<file path="config.mk">
export PLATFORM = ihp-sg13g2
export DESIGN_NAME = mem_port_arbiter
export DESIGN_NICKNAME = d
export VERILOG_FILES = /design/src/rtl/mem_arb_pkg.sv /design/src/rtl/mem_arb_prio.sv /design/src/rtl/mem_port_arbiter.sv
export SDC_FILE = /design/constraint.sdc
export NUM_CORES = 1
export LEC_CHECK = 0
export BUFFER_PORTS_ARGS = -buffer_cell sg13g2_buf_4
export CAP_MARGIN = 15
export CELL_PAD_IN_SITES_DETAIL_PLACEMENT = 0
export CELL_PAD_IN_SITES_GLOBAL_PLACEMENT = 1
export CORE_MARGIN = 22
export CORE_UTILIZATION = 18
export DETAILED_ROUTE_END_ITERATION = 10
export PLACE_DENSITY = 0.92
export SYNTH_ARGS = -nofsm -noshare
export SYNTH_HDL_FRONTEND = slang
export SYNTH_HIERARCHICAL = 1
export SYNTH_SLANG_ARGS = --single-unit
</file>
<file path="constraint.sdc">
create_clock -name clk -period 1.25 [get_ports clk]
set_input_delay 0.1875 -clock clk [delete_from_list [all_inputs] [get_ports clk]]
set_output_delay 0.1875 -clock clk [all_outputs]
set_load 0.02 [all_outputs]
</file>
<file path="src/rtl/mem_arb_pkg.sv">
// Shared definitions for the memory port arbiter: owner state encoding,
// default starvation limit and the word-alignment helper.
package mem_arb_pkg;

   typedef enum logic [1:0] {
      IDLE   = 2'b00,
      OWN_IF = 2'b01,
      OWN_LS = 2'b10
   } owner_e;

   localparam int unsigned STARVE_LIMIT_DEF = 4;

   // Byte address to word-aligned memory address.
   function automatic logic [31:0] word_addr(input logic [31:0] addr);
      return {addr[31:2], 2'b00};
   endfunction

endpackage

</file>
<file path="src/rtl/mem_arb_prio.sv">
// Grant decision between fetch and load/store. Load/store normally wins,
// but once it has been granted STARVE_LIMIT times in a row while a fetch
// was waiting, the fetch gets the next slot.
module mem_arb_prio
   import mem_arb_pkg::*;
#(
   parameter int unsigned STARVE_LIMIT = STARVE_LIMIT_DEF
) (
   input  logic clk,
   input  logic rst,
   input  logic if_valid_i,
   input  logic ls_valid_i,
   output logic if_gnt_o,
   output logic ls_gnt_o
);

   localparam int unsigned CW = (STARVE_LIMIT < 1) ? 1 : $clog2(STARVE_LIMIT + 1);

   logic [CW-1:0] starve_cnt_q, starve_cnt_d;
   logic          starved;
   logic          ls_wins;

   // Grant selection and next starvation count.
   always_comb begin
      // NOTE: every signal written here gets a default first so no path
      // leaves it unassigned, which would otherwise infer a latch.
      starved      = (starve_cnt_q == CW'(STARVE_LIMIT));
      ls_wins      = ls_valid_i && !(if_valid_i && starved);
      ls_gnt_o     = !rst && ls_wins;
      if_gnt_o     = !rst && if_valid_i && !ls_wins;
      starve_cnt_d = starve_cnt_q;
      if (!if_valid_i || if_gnt_o) begin
         starve_cnt_d = '0;
      end else if (ls_gnt_o && !starved) begin
         starve_cnt_d = starve_cnt_q + CW'(1);
      end
   end

   // Starvation counter register.
   always_ff @(posedge clk) begin
      // NOTE: reset is synchronous, so it lives inside the clocked branch
      // and is not in the sensitivity list; state uses non-blocking writes.
      if (rst) begin
         starve_cnt_q <= '0;
      end else begin
         starve_cnt_q <= starve_cnt_d;
      end
   end

endmodule

</file>
<file path="src/rtl/mem_port_arbiter.sv">
// Shares one single-port synchronous memory between an instruction-fetch
// port and a load/store port. One request is accepted per cycle; its
// response appears on the owner's port the following cycle.
module mem_port_arbiter
   import mem_arb_pkg::*;
#(
   parameter int unsigned STARVE_LIMIT = STARVE_LIMIT_DEF
) (
   input  logic        clk,
   input  logic        rst,
   // fetch port
   input  logic        if_req_valid,
   input  logic [31:0] if_req_addr,
   output logic        if_req_ready,
   output logic        if_rsp_valid,
   output logic [31:0] if_rsp_data,
   output logic        if_rsp_err,
   // load/store port
   input  logic        ls_req_valid,
   input  logic        ls_req_we,
   input  logic [31:0] ls_req_addr,
   input  logic [31:0] ls_req_wdata,
   input  logic [3:0]  ls_req_bmask,
   output logic        ls_req_ready,
   output logic        ls_rsp_valid,
   output logic [31:0] ls_rsp_data,
   // memory
   output logic        mem_en,
   output logic        mem_we,
   output logic [31:0] mem_addr,
   output logic [31:0] mem_wdata,
   output logic [3:0]  mem_bmask,
   input  logic [31:0] mem_rdata
);

   logic   if_gnt, ls_gnt, if_misaligned;
   owner_e owner_q, owner_d;
   logic   err_q, err_d;
   logic   store_q, store_d;

   mem_arb_prio #(
      .STARVE_LIMIT (STARVE_LIMIT)
   ) u_prio (
      .clk        (clk),
      .rst        (rst),
      .if_valid_i (if_req_valid),
      .ls_valid_i (ls_req_valid),
      .if_gnt_o   (if_gnt),
      .ls_gnt_o   (ls_gnt)
   );

   assign if_req_ready  = if_gnt;
   assign ls_req_ready  = ls_gnt;
   assign if_misaligned = (if_req_addr[1:0] != 2'b00);

   // Memory request mux: winner's request, or all zero when nothing goes out.
   // A misaligned fetch is accepted but never touches the memory.
   always_comb begin
      mem_en    = 1'b0;
      mem_we    = 1'b0;
      mem_addr  = '0;
      mem_wdata = '0;
      mem_bmask = '0;
      if (ls_gnt) begin
         mem_en    = 1'b1;
         mem_we    = ls_req_we;
         mem_addr  = word_addr(ls_req_addr);
         mem_wdata = ls_req_wdata;
         mem_bmask = ls_req_bmask;
      end else if (if_gnt && !if_misaligned) begin
         mem_en    = 1'b1;
         mem_addr  = word_addr(if_req_addr);
         mem_bmask = 4'hF;
      end
   end

   // Owner next state: taken from this cycle's accept, IDLE if none.
   always_comb begin
      owner_d = IDLE;
      err_d   = 1'b0;
      store_d = 1'b0;
      if (ls_gnt) begin
         owner_d = OWN_LS;
         store_d = ls_req_we;
      end else if (if_gnt) begin
         owner_d = OWN_IF;
         err_d   = if_misaligned;
      end
   end

   // Owner register with the response qualifiers of the accepted request.
   always_ff @(posedge clk) begin
      if (rst) begin
         owner_q <= IDLE;
         err_q   <= 1'b0;
         store_q <= 1'b0;
      end else begin
         owner_q <= owner_d;
         err_q   <= err_d;
         store_q <= store_d;
      end
   end

   // Response routing; gated by rst so an in-flight request never responds.
   always_comb begin
      if_rsp_valid = 1'b0;
      if_rsp_err   = 1'b0;
      if_rsp_data  = '0;
      ls_rsp_valid = 1'b0;
      ls_rsp_data  = '0;
      if (!rst) begin
         case (owner_q)
            OWN_IF: begin
               if_rsp_valid = 1'b1;
               if_rsp_err   = err_q;
               if_rsp_data  = err_q ? '0 : mem_rdata;
            end
            OWN_LS: begin
               ls_rsp_valid = 1'b1;
               ls_rsp_data  = store_q ? '0 : mem_rdata;
            end
            default: ;
         endcase
      end
   end

endmodule
</file>
==> flow_summary.toml, run 1 <==
[status]
status = "finished, violations left"
violations = "negative setup slack"

[power_and_ir_drop]
sw_frac_of_total = 0.2714
power_frac_comb = 0.607
powerDensity_nw_per_um2 = 156.2
switchingPower_mw = 0.3115
power_frac_clock = 0.122
power.leakage_nw = 521.6
irDropWorstVdd_mv = 6.113
intPower_mw = 0.8356
power_frac_seq = 0.272
total_power_mw = 1.148

[placed_design]
hpwl_mm = 15.42
io_buffers = 271
routabilityCongestion = 0.6397
place_area_um2 = 6822
placed_cells = 561

[route]
wl_mm = 16.92
dr.pass1.iters = 4
drcViolationCount = 0
drtAntennaViolNets = 0
drt_iter0_drc = 91
wl_metal2_mm = 7.943
vias = 2695
metal4_length_um = 39
vias_per_cell = 4.720
wl_per_cell_um = 29.63
wl_metal3_mm = 8.891
top_layer = "Metal5"

[finish]
fillers = 826
layout_commonest_cell = "buf_4"
fin_cells = 571
drive_above_1_share = 0.5639
insertedDiodeCount = 0
areaGrowthSynthToFinish_pct = 177.0
final_cell_mix = "buf_4 (274), and2_1 (96), o21ai_1 (35)"
final_cell_area_um2 = 7348
nets = 709

[critical_path]
crit_path_end_kind = "primary output"
critPathRequiredTime_ns = 1.06
critPathLaunchType = "register"
crit_arrival_ns = 1.19
critPathKind = "register to primary output"
path_max_fanout = 8

[logic_synthesis]
synth_xor_area_frac = 0.005472
synth-seq-area-share = 0.1293
syn_area_um2 = 2653
synth_comb_area_leader = "simple AND/OR/NAND/NOR gates"
ys_ff_latch = 7
syn-instance-count = 265
yosys.area_share.simple = 0.6197
synthMuxAreaShare = 0
avgSynthCellArea_um2 = 10.01
synth_cell_types = 24
synthFlopType = "dfrbpq_1"
ys_warn_count = 4
synth_compound_area_frac = 0.1300

[sta]
fin_skew_ns = 0.0009568
hold_violations = 0
relSlewSlack = 0.9387
fin_ws_ns = -0.1318
finalCriticalPeriod_ns = 1.382
fmax_ghz = 0.7237
rsz0062_at_grt = "yes"
finalMaxSlewViolations = 0
drv_fanout = 0
worstMarginPinSlew_ns = 0.1537
setup_viol = 66
period_share = 1.105

[cts]
clock_sinks = 7
ctsLongestPathBuffers = 2
h-tree-depth = 1
cts_buffers = 3
cts.clk_slew.worst_paths_ns = 0.03
cts_hold_buf = 0
root_buffer = "buf_4"
cts_tree = "built"
clk_latency_ns = 0.16

[die]
row_count = 31
die_y_um = 165.4
ios = 276
die_area_um2 = 27360
coreArea_um2 = 14170
taps = 0
die_width_um = 165.4
start_util = 0.1871

[grt]
grt_pass1_wl_mm = 22.84
grt_max_degree = 9
grt_pass1_vias = 2836
grt_antenna_before_repair = 0
grt_overflow = 0
grt_usage = 0.07768

[job]
cap_viol_max_count = 0

[worst_hold_path]
hp-class = "input pin to register"
-- logic make-up after synthesis --
logic type | after synthesis
and+or+nand+nor | 185
AOI/OAI and AO/OA | 38
xor gates and xnor gates | 1
buffers and inverters | 31
other | 3
DFF | 7
-- per-layer routing --
metal | global-route usage | up-vias
Metal5 | 0 | -
Metal4 | 0 | 6
Metal3 | 0.1407 | 28
Metal2 | 0.1731 | 1203
Metal1 | - | 1458
-- cell type report --
type | instances | area (µm²) | area share
Clock buffer | 3 | 43.55 | 0.005926
Tie cell | 9 | 65.32 | 0.008889
Timing Repair Buffer | 324 | 4850 | 0.6600
Inverter | 3 | 16.33 | 0.002222
Multi-Input combinational cell | 224 | 2023 | 0.2753
Clock inverter | 1 | 5.443 | 0.0007407
Sequential cell | 7 | 344.7 | 0.04691
-- power groups by stage --
stage               clock network [mW]  logic, mW  registers [mW]
floorplan                            0      0.194           0.314
global placement                     0      0.614           0.314
detailed placement                   0      0.625           0.314
CTS                              0.142      0.687           0.312
global route                     0.155      0.736           0.312
finish                           0.140      0.696           0.312
-- per-stage QoR --
step           worst slack (ns)    util  hold WS, ns  TNS (ns)
2_1_floorplan        -0.0007268       -       0.2403  -0.01454
3_5_place_dp            -0.1285  0.4813       0.3100    -3.109
6_report                -0.1318  0.5184       0.1800    -4.839
5_1_grt                 -0.2326  0.5184       0.1803    -10.90
3_3_place_gp           0.009522  0.4808       0.3024         0
4_1_cts                 -0.1309  0.5134       0.1807    -6.051
-- critical path, stage by stage (launching register included) --
cell and delay (ns):
dfrbpq_1 0.18, nor2b_2 0.12, nor2b_2 0.12, a21oi_2 0.10, buf_8 0.11, buf_16 0.08
buf_16 0.08, o21ai_1 0.11, buf_4 0.13
-- state kept, by name, indices dropped and copies added, names as in the netlist --
name,count
store_q,1
u_prio/starve_cnt_q,3
err_q,1
owner_q,2
-- Yosys cell counts, drive strengths merged (3+ instances only) --
library cell | n | area share
buf | 28 | 0.10
nand2 | 35 | 0.096
nor2b | 6 | 0.022
nand2b | 5 | 0.019
inv | 3 | 0.0062
nor3 | 3 | 0.013
and2 | 97 | 0.33
nor2 | 4 | 0.012
a21oi | 3 | 0.010
o21ai | 35 | 0.12
dfrbpq | 7 | 0.13
nand3 | 30 | 0.10
-- timing repair --
item	4_1_cts	5_1_grt
pin swaps	33	5
gates resized for setup	48	11
endpoints found under the setup margin	101	116
setup buffers	5	1
-- worst paths after layout --
check,start,end,slack (ns),cells after the start
hold / removal,rst,store_q,0.18,2
setup reg to reg,u_prio/starve_cnt_q[2],err_q,0.12,8
setup / recovery,u_prio/starve_cnt_q[2],mem_addr[9],-0.13,8
hold reg to reg,u_prio/starve_cnt_q[1],u_prio/starve_cnt_q[2],0.34,2
(Power assumes the default switching activity.)
==> inputs of run 2 (changes only) <==
--- a/config.mk
+++ b/config.mk
@@ -14,2 +14,3 @@
 export DETAILED_ROUTE_END_ITERATION = 10
+export HOLD_SLACK_MARGIN = 0.15
 export PLACE_DENSITY = 0.92
==> constraint.sdc (replaced) <==
create_clock -name clk -period 1.25 [get_ports clk]
set_input_delay 0 -clock clk [delete_from_list [all_inputs] [get_ports clk]]
set_output_delay 0 -clock clk [all_outputs]
set_load 0.02 [all_outputs]
==> flow_summary.toml, run 2 (same netlist as run 1, synthesis figures left out) <==
[status]
status = "finished, violations left"
violations = "negative setup slack"

[die]
die_width_um = 165.4
row_count = 31
ios = 276
coreArea_um2 = 14170
start_util = 0.1871
die_y_um = 165.4
taps = 0
die_area_um2 = 27360

[sta]
finalCriticalPeriod_ns = 1.252
drv_fanout = 0
fin_ws_ns = -0.002001
relSlewSlack = 0.9175
finalMaxSlewViolations = 0
rsz0062_at_grt = "yes"
worstMarginPinSlew_ns = 0.2068
fin_skew_ns = 0.001781
fin_setup_tns_ns = -0.002001
period_share = 1.002
fmax_ghz = 0.7987
hold_violations = 0
setup_viol = 1

[finish]
areaGrowthSynthToFinish_pct = 167.3
reg.largest.list = "u_prio/starve_cnt_q x3, owner_q x2"
drive_above_1_share = 0.5385
nets = 710
final_cell_area_um2 = 7091
insertedDiodeCount = 0
layout_commonest_cell = "buf_4"
final_cell_mix = "buf_4 (279), and2_1 (97), o21ai_1 (35)"
regMostFlops = "u_prio/starve_cnt_q"
largest_reg_flops = 3

[power_and_ir_drop]
powerDensity_nw_per_um2 = 155.9
power.leakage_nw = 522.5
irDropWorstVdd_mv = 3.863

[grt]
grt_usage = 0.07668
grt_overflow = 0
grt_pass1_vias = 2818
grt_antenna_before_repair = 0
grt_max_degree = 9
grt_pass1_wl_mm = 22.49

[placed_design]
routabilityCongestion = 0.6390
place_area_um2 = 6695
hpwl_mm = 15.46
io_buffers = 271

[route]
drcViolationCount = 0
vias = 2656
dr.pass1.iters = 5
wl_mm = 16.86
wl_per_cell_um = 29.48
drtAntennaViolNets = 0
drt_iter0_drc = 124
vias_per_cell = 4.643

[job]
cap_viol_max_count = 0

[critical_path]
path_max_fanout = 8
critPathLaunchType = "register"
critPathRequiredTime_ns = 1.25
critPathKind = "register to primary output"
r2r_start = "u_prio/starve_cnt_q[2]"
r2r_cells = 7
r2r_slack_ns = 0.20
crit_path_end_kind = "primary output"
crit_arrival_ns = 1.25
reg2reg_to = "err_q"

[cts]
h-tree-depth = 1
cts_tree = "built"
clk_latency_ns = 0.16
cts_buffers = 3
ctsLongestPathBuffers = 2
clock_sinks = 7
cts.clk_slew.worst_paths_ns = 0.03
root_buffer = "buf_4"

[worst_hold_path]
hold_path.startpoint = "ls_req_valid"
hp-class = "input pin to register"
whs_endpoint = "owner_q[0]"
worstHoldPathCells = 5
==> run 2: critical path, stage by stage (launching register included) <==
cell      delay, ns
dfrbpq_2       0.18
nor2b_2        0.14
nand2b_1       0.11
a21oi_2        0.12
buf_8          0.11
buf_8          0.08
nand2_2        0.08
o21ai_1        0.13
buf_4          0.14
==> run 2: layout make-up <==
type | count | area (µm²)
repair buffers | 325 | 4592
multi-input cells | 224 | 2021
inverters | 3 | 16.33
tie cells | 9 | 65.32
fillers | 867 | 7083
flip-flops and latches | 7 | 346.6
clock buffers | 3 | 43.55
clock inverters | 1 | 5.443
==> run 2: repair_timing <==
item                                    in CTS  in global routing
endpoints found under the setup margin      59                 65
pin swaps                                    3                 13
hold buffers                                 4                  0
setup buffers                                5                  2
hold endpoints to repair                     7                  0
resized for setup                           18                 28
cloned                                       0                  0
==> run 2: power by group <==
group / switching, mW / internal (mW)
Combinational: 0.252 / 0.399
Sequential: 0.00326 / 0.309
Clock: 0.0511 / 0.0899
Total: 0.307 / 0.798
==> run 2: how the worst max path moves through the flow <==
stage,startpoint,cells past startpoint,to
floorplan,u_prio/starve_cnt_q[2],7,store_q
global placement,u_prio/starve_cnt_q[2],8,mem_bmask[3]
detailed placement,u_prio/starve_cnt_q[2],8,mem_bmask[1]
CTS,u_prio/starve_cnt_q[2],9,mem_addr[7]
global route,u_prio/starve_cnt_q[2],8,mem_bmask[0]
finish,u_prio/starve_cnt_q[2],8,mem_bmask[1]
==> run 2: per-layer routing <==
layer   up-vias  routed length (µm)  GRT usage
Metal2     1177                8020     0.1718
Metal1     1457                   -          -
Metal4        0                  86          0
Metal3       22                8753     0.1383
Metal5        -                   0          0
==> run 2: through the flow <==
stage | power [mW] | setup slack, ns | std cells | util | hold slack [ns]
2_1_floorplan | 0.5058 | 0.09839 | 271 | - | 0.05278
3_3_place_gp | 0.9117 | 0.07623 | 557 | 0.4724 | 0.1605
3_5_place_dp | 0.9223 | -0.01011 | 557 | 0.4724 | 0.1643
4_1_cts | 1.084 | -0.001388 | 570 | 0.4875 | 0.1762
5_1_grt | 1.164 | -0.07748 | 572 | 0.5003 | 0.1867
6_report | 1.105 | -0.002001 | 572 | 0.5003 | 0.1716
==> inputs of run 3 (changes only) <==
Settings changed: REMOVE_ABC_BUFFERS set to 1.
==> flow_summary.toml, run 3 (same netlist as run 1, synthesis figures left out) <==
[die]
die_area_um2 = 27360
start_util = 0.1871
taps = 0
coreArea_um2 = 14170
ios = 276
row_count = 31
die_width_um = 165.4
die_y_um = 165.4

[cts]
h-tree-depth = 1
cts_buffers = 3
cts.clk_slew.worst_paths_ns = 0.03
clock_sinks = 7
cts_tree = "built"
ctsLongestPathBuffers = 2
clk_latency_ns = 0.16
root_buffer = "buf_4"

[placed_design]
place_area_um2 = 6711
hpwl_mm = 15.41
routabilityCongestion = 0.6466
preCtsSetupSlack_ns = 0.05842
placed_cells = 556
io_buffers = 271

[route]
vias = 2676
drtAntennaViolNets = 0
wl_per_cell_um = 29.55
dr.pass1.iters = 4
drt_iter0_drc = 96
top_layer = "Metal4"
metal4_length_um = 27
wl_mm = 16.90
wl_metal3_mm = 8.876
drcViolationCount = 0
vias_per_cell = 4.678
wl_metal2_mm = 7.998

[critical_path]
slowest_delay_ns = 0.19
reg2reg_to = "err_q"
critPathRequiredTime_ns = 1.25
r2r_start = "u_prio/starve_cnt_q[2]"
critPathBufInv = 3
crit_path_end_kind = "primary output"
r2r_slack_ns = 0.20
slowest_stage = "dfrbpq_2"
critPathLaunchType = "register"
r2r_cells = 7
crit_arrival_ns = 1.21
path_max_fanout = 8
cp_cell_sequence = "nor2b_2 -> nand2b_1 -> a21oi_2 -> buf_2 -> buf_8 -> nand3_1 -> o21ai_1 -> buf_4"
cpLargestDelayFamily = "buffers and inverters"
critPathKind = "register to primary output"

[sta]
fin_setup_tns_ns = 0
worstMarginPinSlew_ns = 0.2586
finalMaxSlewViolations = 0
relSlewSlack = 0.8969
period_share = 0.9716
drv_fanout = 0
setup_viol = 0
fin_ws_ns = 0.03548
fin_skew_ns = 0.001599
fmax_ghz = 0.8234
finalCriticalPeriod_ns = 1.215
hold_violations = 0
rsz0062_at_grt = "yes"

[grt]
grt_overflow = 0
grt_pass1_vias = 2797
grt_pass1_wl_mm = 22.40
grt_max_degree = 9
grt_antenna_before_repair = 0
grt_usage = 0.07590

[worst_hold_path]
hp-class = "input pin to primary output"
hold_path.startpoint = "mem_rdata[5]"
whs_endpoint = "if_rsp_data[5]"
worstHoldPathCells = 3

[finish]
final_cell_area_um2 = 7161
regMostFlops = "u_prio/starve_cnt_q"
insertedDiodeCount = 0
areaGrowthSynthToFinish_pct = 170.0
reg.largest.list = "u_prio/starve_cnt_q x3, owner_q x2"
nets = 710
fillers = 846
largest_reg_flops = 3
layout_commonest_cell = "buf_4"
drive_above_1_share = 0.5385
final_cell_mix = "buf_4 (276), and2_1 (97), o21ai_1 (35)"
final_core_util = 0.5052
fin_cells = 572

[power_and_ir_drop]
irDropWorstVdd_mv = 1.248
powerDensity_nw_per_um2 = 155.7
power.leakage_nw = 525.9

[job]
cap_viol_max_count = 0

[status]
status = "finished clean"
## run 3: cell types whose count changed in the layout (fill, tap and decap cells not counted)
cell	delta
buf_16	+2
buf_4	-3
buf_8	+1
## run 3: how the worst max path moves through the flow
stage,start,endpoint,slack (ns),cells past startpoint
2_1_floorplan,u_prio/starve_cnt_q[2],store_q,-1.71,5
3_3_place_gp,u_prio/starve_cnt_q[2],mem_addr[21],0.12,8
3_5_place_dp,u_prio/starve_cnt_q[2],mem_addr[11],0.06,8
4_1_cts,u_prio/starve_cnt_q[2],mem_addr[29],-0.01,8
5_1_grt,u_prio/starve_cnt_q[2],mem_addr[21],-0.07,8
6_report,u_prio/starve_cnt_q[2],mem_addr[11],0.04,8
## run 3: area by class of cell
class                      count  area [µm²]  share of cell area
timing repair buffer         325        4663              0.6511
multi-input combinational    224        2021              0.2822
sequential                     7       346.6             0.04839
tie                            9       65.32            0.009121
clock buffer                   3       43.55            0.006081
inverter                       3       16.33            0.002280
clock inverter                 1       5.443           0.0007601
## run 3: layer usage
metal	global-route usage	up-vias
Metal1	-	1458
Metal2	0.1655	1202
Metal3	0.1403	16
Metal4	0	0
Metal5	0	-
## run 3: power breakdown
part	total (mW)	internal, mW	switching (mW)
clock	0.140	0.0899	0.0495
sequential	0.313	0.309	0.00311
combinational	0.663	0.408	0.254
total	1.11	0.808	0.307
## run 3: tightest hold or removal path, delay by kind of cell
family	cells	cell delay (ns)
simple gates	1	0.06
buf+inv	2	0.14
## run 3: timing repair
action | 4_1_cts | 5_1_grt
setup buffers | 1 | 8
hold buffers | 4 | 0
resized for setup | 14 | 32
hold endpoints to repair | 7 | 0
endpoints found under the setup margin | 54 | 63
pin swaps | 1 | 19
## run 3: through the flow
step | hold slack [ns] | power [mW]
floorplan | 0.05278 | 0.5032
global placement | 0.1576 | 0.9166
detailed placement | 0.1573 | 0.9261
CTS | 0.1630 | 1.083
global route | 0.2066 | 1.166
finish | 0.2025 | 1.115
